Note: the PDK is modified. The flow below ran on IHP SG13G2 with a modified .lib file, in which the cells' delays, pin capacitances and power were randomly rescaled. The results are therefore not those of the original IHP SG13G2. The other PDK files (.lef, .gds, wire RC) are unchanged.

--- src/rtl/ula_arbiter.sv ---
// ula_arbiter: shares one ULA datapath between two requesters.
// One operation in flight at a time: IDLE (grant) -> EXEC (ALU settles)
// -> RESP (response held until consumed).
// Compile-time option: define ULA_ARB_FIXED_PRIO_EN for fixed priority
// (requester 0 wins contention); otherwise round-robin.
module ula_arbiter #(
  parameter int WIDTH = 32,
  parameter int OPW   = 5
) (
  input  logic             clock,
  input  logic             reset,
  input  logic             req0_valid,
  output logic             req0_ready,
  input  logic [OPW-1:0]   req0_opcode,
  input  logic [WIDTH-1:0] req0_a,
  input  logic [WIDTH-1:0] req0_b,
  input  logic             req1_valid,
  output logic             req1_ready,
  input  logic [OPW-1:0]   req1_opcode,
  input  logic [WIDTH-1:0] req1_a,
  input  logic [WIDTH-1:0] req1_b,
  output logic [OPW-1:0]   alu_opcode,
  output logic [WIDTH-1:0] alu_a,
  output logic [WIDTH-1:0] alu_b,
  input  logic [WIDTH-1:0] alu_out,
  input  logic             alu_overflow,
  input  logic             alu_carry,
  output logic             rsp_valid,
  input  logic             rsp_ready,
  output logic             rsp_id,
  output logic [WIDTH-1:0] rsp_data,
  output logic             rsp_zero,
  output logic             rsp_overflow,
  output logic             rsp_carry
);

  typedef enum logic [1:0] {
    IDLE = 2'd0,
    EXEC = 2'd1,
    RESP = 2'd2
  } state_t;

  state_t           state_q;
  logic             last_q;
  logic             id_q;
  logic [OPW-1:0]   alu_opcode_q;
  logic [WIDTH-1:0] alu_a_q;
  logic [WIDTH-1:0] alu_b_q;
  logic             rsp_valid_q;
  logic             rsp_id_q;
  logic [WIDTH-1:0] rsp_data_q;
  logic             rsp_zero_q;
  logic             rsp_overflow_q;
  logic             rsp_carry_q;

  logic             grant_d;
  logic             grant_id_d;
  logic [OPW-1:0]   opcode_d;
  logic [WIDTH-1:0] a_d;
  logic [WIDTH-1:0] b_d;

  // Pick the requester to grant this cycle and mux its operation
  always_comb begin
    grant_d = (state_q == IDLE) & (req0_valid | req1_valid);
    if (req0_valid & req1_valid) begin
`ifdef ULA_ARB_FIXED_PRIO_EN
      grant_id_d = 1'b0;
`else
      grant_id_d = ~last_q;
`endif
    end else begin
      grant_id_d = req1_valid;
    end
    opcode_d = grant_id_d ? req1_opcode : req0_opcode;
    a_d      = grant_id_d ? req1_a      : req0_a;
    b_d      = grant_id_d ? req1_b      : req0_b;
  end

  assign req0_ready = grant_d & ~grant_id_d;
  assign req1_ready = grant_d &  grant_id_d;

  // Control FSM with registered ALU drive and response registers
  always_ff @(posedge clock or posedge reset) begin
    if (reset) begin
      state_q        <= IDLE;
      last_q         <= 1'b1;
      id_q           <= 1'b0;
      alu_opcode_q   <= '0;
      alu_a_q        <= '0;
      alu_b_q        <= '0;
      rsp_valid_q    <= 1'b0;
      rsp_id_q       <= 1'b0;
      rsp_data_q     <= '0;
      rsp_zero_q     <= 1'b0;
      rsp_overflow_q <= 1'b0;
      rsp_carry_q    <= 1'b0;
    end else begin
      case (state_q)
        IDLE: begin
          if (grant_d) begin
            alu_opcode_q <= opcode_d;
            alu_a_q      <= a_d;
            alu_b_q      <= b_d;
            id_q         <= grant_id_d;
            last_q       <= grant_id_d;
            state_q      <= EXEC;
          end
        end
        EXEC: begin
          rsp_data_q     <= alu_out;
          rsp_zero_q     <= (alu_out == '0);
          rsp_overflow_q <= alu_overflow;
          rsp_carry_q    <= alu_carry;
          rsp_id_q       <= id_q;
          rsp_valid_q    <= 1'b1;
          state_q        <= RESP;
        end
        RESP: begin
          if (rsp_ready) begin
            rsp_valid_q <= 1'b0;
            state_q     <= IDLE;
          end
        end
        default: state_q <= IDLE;
      endcase
    end
  end

  assign alu_opcode   = alu_opcode_q;
  assign alu_a        = alu_a_q;
  assign alu_b        = alu_b_q;
  assign rsp_valid    = rsp_valid_q;
  assign rsp_id       = rsp_id_q;
  assign rsp_data     = rsp_data_q;
  assign rsp_zero     = rsp_zero_q;
  assign rsp_overflow = rsp_overflow_q;
  assign rsp_carry    = rsp_carry_q;

endmodule

--- config.mk ---
export PLATFORM = ihp-sg13g2
export DESIGN_NAME = ula_arbiter
export DESIGN_NICKNAME = d
export VERILOG_FILES = /design/src/rtl/ula_arbiter.sv
export SDC_FILE = /design/constraint.sdc
export NUM_CORES = 1
export LEC_CHECK = 0
export BUFFER_PORTS_ARGS = -buffer_cell sg13g2_buf_2
export CAP_MARGIN = 20
export CORE_UTILIZATION = 35
export DETAILED_ROUTE_END_ITERATION = 10
export GPL_TIMING_DRIVEN = 0
export LIB_FILES = /design/modified/sg13g2_stdcell_typ_1p20V_25C.lib
export MAX_ROUTING_LAYER = Metal4
export PLACE_DENSITY_LB_ADDON = 0.05
export SYNTH_ARGS = -nofsm -noshare
export SYNTH_HDL_FRONTEND = slang
export SYNTH_SLANG_ARGS = --single-unit
--- constraint.sdc ---
create_clock -name clock -period 3.63 [get_ports clock]
set_clock_uncertainty 0.1 [all_clocks]
set_input_delay 0.1815 -clock clock [delete_from_list [all_inputs] [get_ports clock]]
set_output_delay 0.1815 -clock clock [all_outputs]
set_load 0.005 [all_outputs]
--- ihp-sg13g2_excerpts/config.mk ---
# Excerpt of ihp-sg13g2/config.mk
# The design's config.mk overrides what is set with ?=.
export DONT_USE_CELLS += \
sg13g2_lgcp_1 \
sg13g2_sighold \
sg13g2_slgcp_1 \
sg13g2_dfrbp_2
export IO_PLACER_V ?= Metal2
export IO_PLACER_H ?= Metal3
export CORE_MARGIN ?= 17.5
export PLACE_DENSITY ?= 0.65
export MIN_ROUTING_LAYER    ?= Metal2
export MAX_ROUTING_LAYER    ?= Metal5
--- ihp-sg13g2_excerpts/tech.lef ---
# Excerpt of ihp-sg13g2/lef/sg13g2_tech.lef
LAYER Metal1
  TYPE ROUTING ;
  DIRECTION HORIZONTAL ;
  PITCH 0.42 ;
  WIDTH 0.16 ;
END Metal1
LAYER Metal2
  TYPE ROUTING ;
  DIRECTION VERTICAL ;
  PITCH 0.48 ;
  WIDTH 0.20 ;
END Metal2
LAYER Metal3
  TYPE ROUTING ;
  DIRECTION HORIZONTAL ;
  PITCH 0.42 ;
  WIDTH 0.20 ;
END Metal3
LAYER Metal4
  TYPE ROUTING ;
  DIRECTION VERTICAL ;
  PITCH 0.48 ;
  WIDTH 0.20 ;
END Metal4
LAYER Metal5
  TYPE ROUTING ;
  DIRECTION HORIZONTAL ;
  PITCH 0.42 ;
  WIDTH 0.20 ;
END Metal5
# Excerpt of ihp-sg13g2/lef/sg13g2_stdcell.lef
SITE CoreSite
  CLASS CORE ;
  SIZE 0.48 BY 3.78 ;
END CoreSite
--- ihp-sg13g2_excerpts/setRC.tcl ---
# Excerpt of ihp-sg13g2/setRC.tcl
# Resistance in kohm and capacitance in pF, per um of wire. Final timing uses extracted values instead.
set_layer_rc -layer Metal2 -resistance 2.53519E-03 -capacitance 1.69121E-04
set_layer_rc -layer Metal3 -resistance 1.54329E-03 -capacitance 1.82832E-04
set_layer_rc -layer Metal4 -resistance 6.31424E-04 -capacitance 1.66454E-04
set_layer_rc -layer Metal5 -resistance 6.84051E-04 -capacitance 8.57431E-05
set_wire_rc -signal -resistance 2.07259E-03 -capacitance 1.73072E-04
set_wire_rc -clock -resistance 2.48603E-03 -capacitance 1.44812E-04
--- ihp-sg13g2_excerpts/modified/cells.lib ---
/* modified .lib (not the original values) */
/* An excerpt, not the whole library; the values are the modified ones that the flow read. It holds,
   for a selection of cell families, the type with the most instances after synthesis of the first
   run. Some cells of the worst setup path after layout of the first run are included. Delay tables
   are given for some arcs of that path, cut to the rows and columns near its slews and loads. The
   other tables are samples, cut to their first index points. Everything else is left out. */
/* /design/modified/sg13g2_stdcell_typ_1p20V_25C.lib (modified) */
library (sg13g2_stdcell_typ_1p20V_25C) {
  delay_model : table_lookup;
  capacitive_load_unit (1,pf);
  leakage_power_unit : "1pW";
  time_unit : "1ns";
  voltage_unit : "1V";
  nom_voltage : 1.2;
  power_lut_template (POWER_7x7ds1) {
    variable_1 : input_transition_time;
    variable_2 : total_output_net_capacitance;
  }
  lu_table_template (TIMING_DELAY_7x7ds1) {
    variable_1 : input_net_transition;
    variable_2 : total_output_net_capacitance;
  }
  power_lut_template (passive_POWER_7x1ds1) {
    variable_1 : input_transition_time;
  }
  cell (sg13g2_a21o_1) {
    area : 12.7008;
    cell_leakage_power : 126.637;
    pin (X) {
      direction : "output";
      function : "((A1*A2)+B1)";
      timing () {
        related_pin : "A1";
        timing_sense : positive_unate;
        timing_type : combinational;
        cell_rise (TIMING_DELAY_7x7ds1) {
          index_1 ("0.0186, 0.0966");
          index_2 ("0.001, 0.0234");
          values ( \
            "0.100153, 0.18781", \
            "0.144637, 0.232449" \
          );
        }
      }
    }
    pin (A1) {
      direction : "input";
      capacitance : 0.002473;
      rise_capacitance : 0.00246608;
      fall_capacitance : 0.00247992;
    }
    pin (A2) {
      direction : "input";
      capacitance : 0.00255468;
      rise_capacitance : 0.00259476;
      fall_capacitance : 0.00251458;
    }
    pin (B1) {
      direction : "input";
      capacitance : 0.00239478;
      rise_capacitance : 0.00245332;
      fall_capacitance : 0.00233625;
    }
  }
  cell (sg13g2_and3_2) {
    area : 12.7008;
    cell_leakage_power : 141.262;
    pin (X) {
      direction : "output";
      function : "(A*B*C)";
      timing () {
        related_pin : "B";
        timing_sense : positive_unate;
        timing_type : combinational;
        cell_rise (TIMING_DELAY_7x7ds1) {
          index_1 ("0.0186, 0.0966");
          index_2 ("0.001, 0.0468");
          values ( \
            "0.131992, 0.228948", \
            "0.167407, 0.264795" \
          );
        }
      }
    }
    pin (A) {
      direction : "input";
      capacitance : 0.00232456;
      rise_capacitance : 0.00232116;
      fall_capacitance : 0.00232795;
    }
    pin (B) {
      direction : "input";
      capacitance : 0.0022968;
      rise_capacitance : 0.00233946;
      fall_capacitance : 0.00225415;
    }
    pin (C) {
      direction : "input";
      capacitance : 0.00230033;
      rise_capacitance : 0.00235322;
      fall_capacitance : 0.00224745;
    }
  }
  cell (sg13g2_buf_16) {
    area : 45.36;
    pin (X) {
      direction : "output";
      function : "A";
      timing () {
        related_pin : "A";
        timing_sense : positive_unate;
        timing_type : combinational;
        cell_rise (TIMING_DELAY_7x7ds1) {
          index_1 ("0.0186, 0.0966, 0.174, 0.3294, 0.6408, 1.263");
          index_2 ("0.001, 0.3744");
          values ( \
            "0.0598875, 0.139038", \
            "0.100163, 0.18059", \
            "0.126288, 0.208873", \
            "0.164279, 0.251419", \
            "0.216493, 0.314583", \
            "0.286593, 0.401723" \
          );
        }
      }
    }
    pin (A) {
      direction : "input";
      capacitance : 0.0170499;
      rise_capacitance : 0.0173358;
      fall_capacitance : 0.016764;
    }
  }
  cell (sg13g2_buf_2) {
    area : 9.072;
    cell_leakage_power : 92.5879;
    pin (X) {
      direction : "output";
      function : "A";
    }
    pin (A) {
      direction : "input";
      capacitance : 0.00261926;
      rise_capacitance : 0.002663;
      fall_capacitance : 0.00257552;
    }
  }
  cell (sg13g2_dfrbpq_1) {
    area : 48.9888;
    cell_leakage_power : 439.044;
    pin (Q) {
      direction : "output";
      function : "IQ";
      timing () {
        related_pin : "CLK";
        timing_sense : non_unate;
        timing_type : rising_edge;
        cell_fall (TIMING_DELAY_7x7ds1) {
          index_1 ("0.0186, 0.0966");
          index_2 ("0.001, 0.0234, 0.039");
          values ( \
            "0.149656, 0.202844, 0.236419", \
            "0.186137, 0.239447, 0.273155" \
          );
        }
      }
    }
    pin (CLK) {
      direction : "input";
      capacitance : 0.00290816;
      rise_capacitance : 0.00311782;
      fall_capacitance : 0.00266357;
      internal_power () {
        rise_power (passive_POWER_7x1ds1) {
          index_1 ("0.0186, 0.0966, 0.174");
          values ( \
            "0.0121515, 0.0117266, 0.0117556" \
          );
        }
      }
    }
    pin (D) {
      direction : "input";
      capacitance : 0.0014906;
      rise_capacitance : 0.00148001;
      fall_capacitance : 0.00150121;
    }
    pin (RESET_B) {
      direction : "input";
      capacitance : 0.00534099;
      rise_capacitance : 0.00535142;
      fall_capacitance : 0.0053323;
    }
    ff (IQ,IQN) {
      clear : "RESET_B'";
      clocked_on : "CLK";
      next_state : "D";
    }
  }
  cell (sg13g2_inv_1) {
    area : 5.4432;
    cell_leakage_power : 54.1828;
    pin (Y) {
      direction : "output";
      function : "!(A)";
      timing () {
        related_pin : "A";
        timing_sense : negative_unate;
        timing_type : combinational;
        cell_rise (TIMING_DELAY_7x7ds1) {
          index_1 ("0.0186, 0.0966, 0.174");
          index_2 ("0.001, 0.0234");
          values ( \
            "0.0191252, 0.0789541", \
            "0.0370451, 0.118462", \
            "0.0459971, 0.149758" \
          );
        }
      }
    }
    pin (A) {
      direction : "input";
      capacitance : 0.00229396;
      rise_capacitance : 0.00233536;
      fall_capacitance : 0.00225257;
    }
  }
  cell (sg13g2_mux2_1) {
    area : 18.144;
    cell_leakage_power : 152.73;
    pin (X) {
      direction : "output";
      function : "(!S*A0)+(S*A1)";
      timing () {
        related_pin : "A0";
        timing_sense : positive_unate;
        timing_type : combinational;
        cell_rise (TIMING_DELAY_7x7ds1) {
          index_1 ("0.0186, 0.0966, 0.174");
          index_2 ("0.001, 0.0234");
          values ( \
            "0.0668757, 0.126655", \
            "0.0969375, 0.156998", \
            "0.117394, 0.178211" \
          );
        }
      }
      internal_power () {
        related_pin : "S";
        rise_power (POWER_7x7ds1) {
          index_1 ("0.0186, 0.0966, 0.174");
          index_2 ("0.001, 0.0234");
          values ( \
            "0.00853216, 0.00888993", \
            "0.0084463, 0.00878593", \
            "0.00841698, 0.00869005" \
          );
        }
      }
    }
    pin (A0) {
      direction : "input";
      capacitance : 0.00214102;
      rise_capacitance : 0.00217372;
      fall_capacitance : 0.00210832;
    }
    pin (A1) {
      direction : "input";
      capacitance : 0.00222115;
      rise_capacitance : 0.00225371;
      fall_capacitance : 0.00218859;
    }
    pin (S) {
      direction : "input";
      capacitance : 0.00388874;
      rise_capacitance : 0.00392437;
      fall_capacitance : 0.0038531;
    }
  }
  cell (sg13g2_nand3_1) {
    area : 9.072;
    cell_leakage_power : 44.4642;
    pin (Y) {
      direction : "output";
      function : "!(A*B*C)";
      timing () {
        related_pin : "A";
        timing_sense : negative_unate;
        timing_type : combinational;
        cell_rise (TIMING_DELAY_7x7ds1) {
          index_1 ("0.0186, 0.0966");
          index_2 ("0.001, 0.0234");
          values ( \
            "0.0207511, 0.0724036", \
            "0.0399283, 0.107218" \
          );
        }
      }
      internal_power () {
        related_pin : "C";
        rise_power (POWER_7x7ds1) {
          index_1 ("0.0186, 0.0966");
          index_2 ("0.001, 0.0234, 0.039");
          values ( \
            "0.00209553, 0.00210615, 0.00207085", \
            "0.00190636, 0.00201109, 0.00200592" \
          );
        }
      }
    }
    pin (A) {
      direction : "input";
      capacitance : 0.00241901;
      rise_capacitance : 0.00244922;
      fall_capacitance : 0.00238879;
    }
    pin (B) {
      direction : "input";
      capacitance : 0.00252797;
      rise_capacitance : 0.00261652;
      fall_capacitance : 0.00243942;
    }
    pin (C) {
      direction : "input";
      capacitance : 0.0025025;
      rise_capacitance : 0.00260421;
      fall_capacitance : 0.0024008;
    }
  }
  cell (sg13g2_nor2_2) {
    area : 10.8864;
    pin (Y) {
      direction : "output";
      function : "!(A+B)";
      timing () {
        related_pin : "B";
        timing_sense : negative_unate;
        timing_type : combinational;
        cell_rise (TIMING_DELAY_7x7ds1) {
          index_1 ("0.0186, 0.0966, 0.174");
          index_2 ("0.001, 0.0234, 0.039");
          values ( \
            "0.0316821, 0.101304, 0.147874", \
            "0.0526166, 0.135907, 0.183524", \
            "0.0633889, 0.164845, 0.216674" \
          );
        }
      }
    }
    pin (A) {
      direction : "input";
      capacitance : 0.00603545;
      rise_capacitance : 0.0059879;
      fall_capacitance : 0.006083;
    }
    pin (B) {
      direction : "input";
      capacitance : 0.00582849;
      rise_capacitance : 0.00598116;
      fall_capacitance : 0.00567581;
    }
  }
  cell (sg13g2_nor4_1) {
    area : 10.8864;
    cell_leakage_power : 48.8833;
    pin (Y) {
      direction : "output";
      function : "!(A+B+C+D)";
    }
    pin (A) {
      direction : "input";
      capacitance : 0.00310622;
      rise_capacitance : 0.0030705;
      fall_capacitance : 0.00314193;
    }
    pin (B) {
      direction : "input";
      capacitance : 0.00312312;
      rise_capacitance : 0.00311362;
      fall_capacitance : 0.0031326;
    }
    pin (C) {
      direction : "input";
      capacitance : 0.00309122;
      rise_capacitance : 0.00310562;
      fall_capacitance : 0.00307682;
    }
    pin (D) {
      direction : "input";
      capacitance : 0.00294589;
      rise_capacitance : 0.00304144;
      fall_capacitance : 0.00285036;
    }
  }
  cell (sg13g2_o21ai_1) {
    area : 9.072;
    cell_leakage_power : 60.7872;
    pin (Y) {
      direction : "output";
      function : "!((A1+A2)*B1)";
      timing () {
        related_pin : "A1";
        timing_sense : negative_unate;
        timing_type : combinational;
        cell_rise (TIMING_DELAY_7x7ds1) {
          index_1 ("0.0186, 0.0966");
          index_2 ("0.001, 0.0234, 0.039");
          values ( \
            "0.0761993, 0.254935, 0.377322", \
            "0.108697, 0.291876, 0.414586" \
          );
        }
      }
    }
    pin (A1) {
      direction : "input";
      capacitance : 0.0028321;
      rise_capacitance : 0.00290991;
      fall_capacitance : 0.00275429;
    }
    pin (A2) {
      direction : "input";
      capacitance : 0.0028061;
      rise_capacitance : 0.00296313;
      fall_capacitance : 0.00264907;
    }
    pin (B1) {
      direction : "input";
      capacitance : 0.00269609;
      rise_capacitance : 0.00277168;
      fall_capacitance : 0.0026205;
    }
  }
}
(results with the modified .lib)
Yosys cells after proc, flatten, opt, wreduce, memory -nomap -nowiden
Cells that the tools add are included.

operators by class
  equality and inequality tests = 4
  multiplexer cells = 9
  bitwise operators = 7
  reduce and logical (&&, ||, !) cells = 6

operators by type and width
  kind                number
  $mux 32             2
  $logic_not 32->1    1
  $pmux 2 s3          1
  $reduce_and 2->1    3
  $mux 5              1
  $and 1x1->1         4
  $mux 2              2
  $ne 2x2->1 const B  2
  $eq 2x1->1 const B  1
  $eq 2x2->1 const B  1
  $logic_not 2->1     1
  $mux 1              2
  $not 1->1           2
  $pmux 1 s2          1
  $reduce_bool 2->1   1
  $or 1x1->1          1

storage, ports and cells
  register bits after elaboration = 110
  input port bits = 177
  output and inout port bits = 108

Depth between registers and ports, before layout
Gate-level depths: netlist of the first run.

  depth after elaboration = 4
  mapped depth = 7

Least setup slack after synthesis of the first run
No wires, ideal clock.

  kind = flip-flop to output port
  start point = register state_q[0]
  end point = output req1_ready
  data arrival time = 0.614 ns
  data required time = 3.349 ns
  slack = 2.735 ns
  stages on the path, launching flop included = 5
  path buffers = 2
  cell sequence = dfrbpq_1 -> nor2_2 -> and3_2 -> buf_16 -> buf_16

between the ends
  cells in the longest elaborated chain, start to end = 3

ends and longest elaborated chain
  element                   line  RTL
  start: declaration        43    state_t state_q;
  start signal: assignment  85    state_q <= IDLE;
  start signal: assignment  106   state_q <= EXEC;
  start signal: assignment  116   state_q <= RESP;
  $logic_not 2->1           64    grant_d = (state_q == IDLE) & (req0_valid | req1_valid);
  $and 1x1->1               64
  $and 1x1->1               80    assign req1_ready = grant_d & grant_id_d;
  end: declaration          18    output logic req1_ready,

Every way passes these cells.

Worst setup path in the final report of the first run
  start point = register state_q[1]
  end point = register alu_b_q[27], in the netlist alu_b[27]

between the ends
  cells in the longest elaborated chain, start to end = 3

ends and longest elaborated chain
  element                                line    RTL
  $logic_not 2->1 (*)                    64, 98
  $and 1x1->1                            64
  $reduce_and 2->1 (no source line) (*)  -
  end signal: assignment                 90      alu_b_q <= '0;
  end signal: assignment                 103     alu_b_q <= b_d;
  end: declaration                       48      logic [WIDTH-1:0] alu_b_q;

Every way passes the cells marked *; elsewhere a longest branch is shown, timed or not.
A chain may end at the register's enable or synchronous reset.

Cells and area after synthesis of the first run, for the excerpt's cell types
cells by type
  library cell      number  area of all instances (um^2)
  nand3_1           122     1106.8
  dfrbpq_1          110     5388.8
  mux2_1            51      925.3
  buf_2             12      108.9
  buf_16            8       362.9
  nor4_1            8       87.1
  a21o_1            3       38.1
  inv_1             2       10.9
  and3_2            1       12.7
  nor2_2            1       10.9
  o21ai_1           1       9.1
  other types (12)  149     1486.0
  total             468     9547.4

Slew, load and delay along the final worst setup path of the first run
Loads are pin plus wire capacitance. Wire resistance can move a delay away from a plain table lookup.

launch
  kind = flip-flop to flip-flop
  clock arrival at the launching flip-flop = 0.3192 ns

arc by arc
  library cell   arc       edge in and out  wire delay to the input (ns)  slew at the input (ns)  fanout  output load (pF)  cell delay (ns)
  dfrbpq_1       CLK to Q  rise to fall     0.0000                        0.0329                  5       0.0224            0.2069
  nor2_2         B to Y    fall to rise     0.0003                        0.0740                  2       0.0107            0.0810
  and3_2         B to X    rise to rise     0.0002                        0.0694                  1       0.0182            0.1915
  buf_16         A to X    rise to rise     0.0001                        0.0667                  2       0.0110            0.0869
  buf_1          A to X    rise to rise     0.0001                        0.0205                  8       0.1394            0.4672
  buf_16         A to X    rise to rise     0.0042                        0.6068                  3       0.0169            0.2149
  buf_1          A to X    rise to rise     0.0001                        0.0474                  8       0.0598            0.2450
  nand2_2        B to Y    rise to fall     0.0009                        0.2649                  1       0.0034            0.0716
  nand3_1        A to Y    fall to rise     0.0000                        0.0414                  1       0.0045            0.0352
  dlygate4sd3_1  A to X    rise to rise     0.0001                        0.0357                  1       0.0056            0.3958

end of the path
  data arrival time = 2.3212 ns
  data required time = 3.7331 ns
  slack = 1.4119 ns

(results with the modified .lib)
==> impl_metrics.tcl, run 1 <==
set metrics [dict create \
    synthMuxAreaShare_pct 9.69 \
    dieHeight_um 200 \
    drv_slew 0 \
    clkTransAtPathRegs_ns 0.03 \
    grt_max_degree 17 \
    synth_flop_cell "dfrbpq_1" \
    p_per_area_nw_per_um2 360 \
    grt_pass1_wl_um 43400 \
    pwr-share-comb_pct 34.5 \
    synth_cells 468 \
    cts_made_buffers 17 \
    h-tree-depth 4 \
    avgRoutedWirePerCell_um 29.9 \
    violations "max-fanout violations" \
    yosysTopAreaCellShare_pct 56.4 \
    synth-seq-area-share_pct 56.4 \
    power_frac_clock_pct 14.7 \
    finalSetupViolCount 0 \
    core_area_um2 26800 \
    final_antenna_net_count 0 \
    drc 0 \
    max_freq_ghz 0.451 \
    antenna_cells 0 \
    synth_top_area_cell "dfrbpq_1" \
    hpwl_um 22000 \
    nets 1159 \
    holdBufCountCts 160 \
    irDropWorstVdd_mv 3.45 \
    drt_iter0_drc 200 \
    syn_nets 645 \
    seqPwrFrac_pct 50.8 \
    path_max_fanout 8 \
    cpPeakStageDelay_ns 0.47 \
    finalWeightedCongestion 0.738 \
    num_rows 43 \
    antenna_found_initial 0 \
    drt-pass1-iter-count 4 \
    layout.cells.most_common "buf_2" \
    p_int_w 0.00436 \
    rsz0062_at_grt "no" \
    wirelength_um 29300 \
    power.leakage_nw 607 \
    arrival_ns 2.32 \
    relSlewSlack_pct 75.8 \
    synth_compound_area_share_pct 0.684 \
    stdcell_area_um2 15900 \
    critPathBufInv 5 \
    p_switching_w 0.00135 \
    syn_area_um2 9550 \
    synth.distinct_cells 23 \
    cts_root_buf "buf_8" \
    layout_common_cells "buf_2 (298), dlygate4sd3_1 (160), nand3_1 (122)" \
    io_pins 285 \
    post-cts-setup-buffer-count 0 \
    cp-end-kind "register" \
    areaGrowthSynthToFinish_pct 66.3 \
    via_per_inst 5.36 \
    vias 5263 \
    synth_xor_area_share_pct 0 \
    hp-class "in -> reg" \
    clkSinkCount 110 \
    port_buffers 284 \
    tapCellCount 0 \
    dpl_cell_area_um2 12500 \
    critPathKind "reg -> reg" \
    switching_share_pct 23.7 \
    ctsResizeCount 0 \
    grt_overflow 0 \
    worstPathCellList "nor2_2 > and3_2 > buf_16 > buf_1 > buf_16 > buf_1 > nand2_2 > nand3_1 > dlygate4sd3_1" \
    synth-simple-area-share_pct 25.4 \
    drv_cap 0 \
    worst_pin_slew_ns 0.607 \
    clk_latency_ns 0.32 \
    run_status "complete, but fails checks" \
    fill_cells 1368 \
    tns_ns 0 \
    cp_slowest_cell "buf_1" \
    synth_area_per_cell_um2 20.4 \
    fanout_violations 1 \
    start_util_pct 35.7 \
    synth_comb_area_leader "simple AND/OR/NAND/NOR gates" \
    synth_area_leaders "dfrbpq_1 (56%), nand3_1 (12%), mux2_1 (9.7%), nand2_2 (6.8%), nand2_1 (4.9%)" \
    final.min_clock_period_ns 2.22 \
    cts_tree "built" \
    crit_path_start_kind "register" \
    grt_pass1_vias 5934 \
    totalPowerFinal_w 0.00571 \
    ys_seq_elements 110 \
    die_area_um2 40100 \
    clockBufferDepth 2 \
    crit_family "buffers and inverters" \
    gr-usage-all-layers_pct 13.3 \
    yosys_warnings 1 \
    fp.dieW_um 200 \
    crit_required_ns 3.73 \
    finalHoldViolations 0 \
    drive_gt1_share_pct 40.7 \
    fin_crit_sh_pct 61.1 \
]
[state kept, by name, indices dropped and copies added, names as in the netlist]
register      cells
rsp_valid         1
rsp_carry         1
rsp_data         32
alu_opcode        5
state_q           2
id_q              1
rsp_id            1
rsp_overflow      1
alu_b            32
rsp_zero          1
alu_a            32
last_q            1
[per-layer routing]
| metal | wire length (µm) | global-route usage [%] | vias to the layer above | share of wire (%) |
|---|---|---|---|---|
| Metal2 | 15000 | 22.8 | 2451 | 51 |
| Metal4 | 543 | 0.277 | 0 | 1.9 |
| Metal3 | 13700 | 16.2 | 86 | 47 |
| Metal1 | - | - | 2726 | - |
| Metal5 | 0 | - | - | 0 |
[power groups by stage]
stage / clock [W] / sequential [W] / combinational (W)
floorplan: 0 / 0.00291 / 0.000814
global placement: 0 / 0.00292 / 0.00148
detailed placement: 0 / 0.00291 / 0.00156
CTS: 0.000860 / 0.00290 / 0.00197
global route: 0.000896 / 0.00295 / 0.00217
finish: 0.000841 / 0.00290 / 0.00197
[synth_stat cells, types with 2 or more instances]
cell / n
nand2b_1: 3
buf_4: 7
nand4_1: 2
nand3_1: 122
nor4_1: 8
inv_1: 2
buf_2: 12
nand2_2: 60
nand2_1: 64
a21oi_1: 2
buf_8: 6
a21o_1: 3
dfrbpq_1: 110
buf_16: 8
mux2_1: 51
[worst register-to-register path, delay by kind of cell (launching register included)]
family                 cells  stage delay, ns
buffers and inverters      5            1.43
AND/OR/NAND/NOR            4            0.38
flip-flops                 1            0.21
[metrics by stage]
stage	worst slack [ns]	cells	util (%)	hold slack [ns]
6_report	1.41	982	59.3	0.0163
3_3_place_gp	0.468	752	45.3	0.169
4_1_cts	1.36	982	59.3	0.000221
3_5_place_dp	1.76	803	46.7	0.173
5_1_grt	1.24	982	59.3	0.00300
2_1_floorplan	1.31	468	-	0.167
[cells by family (layout without fill, tap and decap cells)]
family / Yosys count / count (layout)
buffers and inverters: 36 / 550
and+or+nand+nor: 265 / 265
muxes: 51 / 51
AOI/OAI and AO/OA: 6 / 6
DFF: 110 / 110
[worst paths after layout]
path                       slack [ns]                        end               startpoint  cells past startpoint
hold reg to reg                  0.19    rsp_data[1]$_DFFE_PP0P_  rsp_data[1]$_DFFE_PP0P_                      1
setup reg to reg                 1.41      alu_b[27]$_DFFE_PP0P_   state_q[1]$_DFFE_PP0P_                      9
setup / recovery                 1.41      alu_b[27]$_DFFE_PP0P_   state_q[1]$_DFFE_PP0P_                      9
hold / removal                   0.02  alu_opcode[0]$_DFFE_PP0P_           req1_opcode[0]                      3
max in group asynchronous        2.30      alu_b[20]$_DFFE_PP0P_                    reset                      6
min in group asynchronous        0.17  alu_opcode[4]$_DFFE_PP0P_                    reset                      3
[layout make-up]
| type | instances | area, µm² | share of cell area, % |
|---|---|---|---|
| timing repair buffer | 495 | 5560 | 35.0 |
| clock buffer | 19 | 767 | 4.83 |
| multi-input combinational | 322 | 3410 | 21.5 |
| buffer | 33 | 715 | 4.50 |
| sequential | 110 | 5390 | 33.9 |
| inverter | 3 | 29.0 | 0.183 |
No activity file was read; power rests on OpenSTA's default activity.
==> inputs of run 2 (changes only) <==
Clock period 3.63 ns to 2.13 ns, I/O delays scaled along.
(results with the modified .lib)
==> run 2 against run 1 <==
Against the previous run:
- the flow still finishes with violations (max-fanout violations)
- register-to-register slack worse by 1.2 ns
- critical path depth decreased by 1
- die area did not move
- worst hold slack improved by 0.051 ns
- combinational power increased by 48%
- cell count rose by 1.3%
- wire length increased by 2.5%
- non-clock buffer count up 13
- clock power up 70%
- critical endpoint is now alu_b[15]$_DFFE_PP0P_
- largest power group unchanged
==> impl_metrics.tcl, run 2 (synthesis results as in run 1) <==
set metrics [dict create \
    rsz0062_at_grt "no" \
    clkTransAtPathRegs_ns 0.03 \
    grt_overflow 0 \
    antenna_cells 0 \
    ctsResizeCount 0 \
    finalWeightedCongestion 0.740 \
    multi_input_area_um2 3410 \
    via_per_inst 5.40 \
    h-tree-depth 4 \
    crit_required_ns 2.23 \
    wirelength_um 30000 \
    core_area_um2 26800 \
    worst_pin_slew_ns 0.599 \
    drive_gt1_share_pct 40.3 \
    p_per_area_nw_per_um2 577 \
    run_status "complete, but fails checks" \
    grt_pass1_wl_um 43600 \
    antenna_found_initial 0 \
    nets 1172 \
    fanout_violations 1 \
    metal4_usage_pct 0.354 \
    layout_common_cells "buf_2 (298), dlygate4sd3_1 (173), nand3_1 (122)" \
    die_area_um2 40100 \
    drv_cap 0 \
    finalSetupViolCount 0 \
    seq_area_um2 5390 \
    fin_crit_sh_pct 90.9 \
    cp-end-kind "register" \
    dp.cells 803 \
    arrival_ns 2.04 \
    drt-pass1-iter-count 4 \
    cts_root_buf "buf_8" \
    tns_ns 0 \
    instances_no_fill 995 \
    drt_iter0_drc 230 \
    drc 0 \
    cts_tree "built" \
    whs_ns 0.0674 \
    avgRoutedWirePerCell_um 30.2 \
    vias 5375 \
    hpwl_um 22200 \
    critPathKind "reg -> reg" \
    cts_made_buffers 17 \
    metal3_usage_pct 15.9 \
    areaGrowthSynthToFinish_pct 68.5 \
    crit_path_start_kind "register" \
    drv_slew 0 \
    max_freq_ghz 0.517 \
    violations "max-fanout violations" \
    clockBufferDepth 2 \
    grt.busiest_layer "Metal2" \
    finalHoldViolations 0 \
    grt_pass1_vias 5872 \
    dieHeight_um 200 \
    dpl_cell_area_um2 12500 \
    io_pins 285 \
    final.min_clock_period_ns 1.94 \
    stdcell_area_um2 16100 \
    path_max_fanout 8 \
    final_antenna_net_count 0 \
    holdBufCountCts 165 \
    clk_latency_ns 0.33 \
    hp-class "in -> reg" \
    fill_cells 1325 \
    port_buffers 284 \
    tapCellCount 0 \
    grt_max_degree 17 \
    fp.dieW_um 200 \
    gr-usage-all-layers_pct 13.5 \
    power.leakage_nw 602 \
    layout.cells.most_common "buf_2" \
    post-cts-setup-buffer-count 0 \
    num_rows 43 \
    grt_use_metal2_pct 23.5 \
    start_util_pct 35.7 \
    irDropWorstVdd_mv 26.5 \
    relSlewSlack_pct 76.1 \
    clkSinkCount 110 \
]
run 2: stage by stage:
step,total power (W),utilization [%],setup WS [ns]
after detailed placement,0.00763,46.7,0.277
after CTS,0.00936,59.6,0.154
after global placement,0.00748,45.3,0.282
after global routing,0.00977,60.1,0.0243
final,0.00929,60.1,0.194
after floorplan,0.00633,-,0.787
run 2: final timing paths:
path                                   startpoint               endpoint  slack [ns]  depth (start not counted)
setup reg to reg           state_q[1]$_DFFE_PP0P_  alu_b[15]$_DFFE_PP0P_        0.19                          8
max in group asynchronous                   reset  alu_b[24]$_DFFE_PP0P_        1.10                          5
min in group asynchronous                   reset   alu_b[7]$_DFFE_PP0P_        0.14                          3
hold reg to reg              alu_a[3]$_DFFE_PP0P_   alu_a[3]$_DFFE_PP0P_        0.18                          2
setup / recovery           state_q[1]$_DFFE_PP0P_  alu_b[15]$_DFFE_PP0P_        0.19                          8
hold / removal                         req1_valid       id_q$_DFFE_PP0P_        0.07                          4
run 2: metal layers:
metal / vias up / routed length [µm] / share of wire (%)
Metal5: - / 0 / 0
Metal4: 0 / 736 / 2.4
Metal1: 2748 / - / -
Metal3: 107 / 13700 / 45
Metal2: 2520 / 15600 / 52
run 2: worst max-delay path, cell delays in order (launching register included):
cell           delay, ns
dfrbpq_1            0.20
nor2_2              0.08
and3_2              0.19
buf_16              0.09
buf_1               0.46
buf_16              0.22
nand2_2             0.04
nand3_1             0.03
dlygate4sd3_1       0.39
run 2: final cells by class:
class                      instances  area share, %
inverter                           3          0.192
sequential                       110           33.5
timing repair buffer             508           35.9
multi-input combinational        322           21.2
buffer                            33           4.44
clock buffer                      19           4.77
run 2: report_power, final:
part           switching [W]  internal [W]
Combinational        0.00133       0.00158
Sequential          0.000305       0.00464
Clock               0.000605      0.000825
==> inputs of run 3 (changes only) <==
Settings changed: ABC_AREA from default to 1.
(results with the modified .lib)
==> run 3 against run 2 <==
Against the previous run:
- the flow still finishes with violations (max-fanout violations)
- setup slack improved by 0.063 ns
- first-iteration DRC count increased by 28%
- sequential share of layout area increased by 1.4 points
==> impl_metrics.tcl, run 3 <==
set metrics [dict create \
    antenna_found_initial 0 \
    hp-class "in -> async" \
    power.leakage_nw 516 \
    gr-usage-all-layers_pct 13.9 \
    synth_area_leaders "dfrbpq_1 (60%), nand2_1 (19%), nand3_1 (7.3%), mux2_1 (3.7%), buf_8 (2.1%)" \
    crit_path_start_kind "register" \
    crit_required_ns 2.24 \
    path_max_fanout 8 \
    grt_overflow 0 \
    drv_cap 0 \
    drt_iter0_drc 295 \
    layout_common_cells "buf_2 (296), nand2_1 (236), dlygate4sd3_1 (173)" \
    via_per_inst 5.15 \
    place_ws_ns 0.602 \
    dp.cells 863 \
    clkTransAtPathRegs_ns 0.03 \
    final.min_clock_period_ns 1.87 \
    cts_made_buffers 17 \
    core_area_um2 24700 \
    wirelength_um 28800 \
    start_util_pct 36.2 \
    violations "max-fanout violations" \
    dieHeight_um 195 \
    cp-end-kind "register" \
    antenna_cells 0 \
    critPathKind "reg -> reg" \
    synth_top_cells_by_count "nand2_1 (236), dfrbpq_1 (110), nand3_1 (72)" \
    finalSetupViolCount 0 \
    drv_slew 0 \
    fin_crit_sh_pct 87.9 \
    p_per_area_nw_per_um2 601 \
    worst_pin_slew_ns 0.281 \
    areaGrowthSynthToFinish_pct 72.8 \
    clk_latency_ns 0.32 \
    fp.dieW_um 195 \
    wl_metal2_um 15200 \
    drive_gt1_share_pct 30.7 \
    grt_max_degree 17 \
    clockBufferDepth 2 \
    h-tree-depth 4 \
    synth_top_area_cell "dfrbpq_1" \
    instances_no_fill 1055 \
    yosysTopAreaCellShare_pct 60.2 \
    fill_cells 1255 \
    grt_pass1_vias 5915 \
    synth.distinct_cells 16 \
    syn_nets 709 \
    r2r_slack_ns 0.26 \
    io_pins 285 \
    wl_metal3_um 12800 \
    run_status "complete, but fails checks" \
    final_antenna_net_count 0 \
    relSlewSlack_pct 88.8 \
    vias 5438 \
    hpwl_um 21800 \
    post-cts-setup-buffer-count 0 \
    cts_tree "built" \
    nets 1232 \
    drc 0 \
    synth_cells 532 \
    die_area_um2 38000 \
    irDropWorstVdd_mv 17.8 \
    num_rows 41 \
    cts_root_buf "buf_8" \
    wl_metal4_um 765 \
    syn_area_um2 8950 \
    max_freq_ghz 0.534 \
    grt_pass1_wl_um 43000 \
    ff2ff_path_depth 11 \
    tapCellCount 0 \
    arrival_ns 1.98 \
    ys_seq_elements 110 \
    utilization_pct 62.6 \
    synth_flop_cell "dfrbpq_1" \
    yosys_warnings 1 \
    avgRoutedWirePerCell_um 27.3 \
    setup_slack_ns 0.257 \
    synth-seq-area-share_pct 60.2 \
    drt-pass1-iter-count 4 \
    finalHoldViolations 0 \
    finalWeightedCongestion 0.773 \
    layout.cells.most_common "buf_2" \
    tns_ns 0 \
    clkSinkCount 110 \
    port_buffers 284 \
    fanout_violations 1 \
    rsz0062_at_grt "no" \
    synth.most_common_cell "nand2_1" \
    synth_area_per_cell_um2 16.8 \
]
[run 3: cell count changes after synthesis, sizes merged]
cell / previous run / this run
nand2: 124 / 236
nand3: 122 / 72
mux2: 51 / 18
inv: 3 / 24
o21ai: 1 / 19
nor2: 2 / 15
nor4: 8 / 0
a21o: 3 / 0
buf: 33 / 30
a21oi: 2 / 1
and2: 1 / 0
and3: 1 / 0
[run 3: report_power, final]
part           total [W]  internal, W  switching, W
Clock            0.00142     0.000825      0.000597
Combinational    0.00298      0.00168       0.00129
Sequential       0.00489      0.00460      0.000296
[run 3: kinds of logic after synthesis]
| family | synth area share, % |
|---|---|
| AND/OR/NAND/NOR | 28.5 |
| flip-flops | 60.2 |
| AO/OA/AOI/OAI | 2.03 |
| multiplexers | 3.65 |
| buffers and inverters | 5.64 |
[run 3: cell type report]
class                   instances  area (µm²)  share of cell area [%]
plain buffers                  30         374                    2.42
clock buffers                  19         767                    4.96
inverters                      24         132                   0.857
multi-input cells             368        3050                    19.8
flip-flops and latches        110        5390                    34.9
repair buffers                504        5740                    37.1
[run 3: worst paths after layout]
| path | startpoint | end |
|---|---|---|
| min in group clock | req1_valid | last_q$_DFFE_PP1P_ |
| min reg2reg | last_q$_DFFE_PP1P_ | last_q$_DFFE_PP1P_ |
| max | state_q[0]$_DFFE_PP0P_ | alu_b[8]$_DFFE_PP0P_ |
| max in group asynchronous | reset | alu_b[25]$_DFFE_PP0P_ |
| max reg2reg | state_q[0]$_DFFE_PP0P_ | alu_b[8]$_DFFE_PP0P_ |
| min | reset | alu_opcode[0]$_DFFE_PP0P_ |
[run 3: repair_timing]
item | CTS | global route
resized for setup | 0 | 0
hold endpoints to repair | 106 | 0
hold buffers | 173 | 0
[run 3: layer usage]
metal	up-vias	share of wire (%)	track usage [%]
Metal5	-	0	-
Metal4	0	2.7	0.348
Metal3	108	44	15.7
Metal2	2496	53	25.2
Metal1	2834	-	-
[run 3: per-stage QoR]
step	hold WS (ns)	total power (W)	instance area (µm²)
finish	0.0921	0.00929	15500
global route	0.109	0.00980	15500
CTS	0.104	0.00932	15500
detailed placement	0.157	0.00713	11900
global placement	0.155	0.00699	11500
floorplan	0.0936	0.00591	8950
[run 3: worst max-delay path, cell delays in order (launching register included)]
cell and delay (ns):
dfrbpq_1 0.19, nor2_1 0.05, o21ai_1 0.06, buf_4 0.15, buf_1 0.21, nor2_2 0.08
buf_8 0.12, buf_8 0.09, buf_1 0.17, nand2_1 0.06, nand3_1 0.06, dlygate4sd3_1 0.42
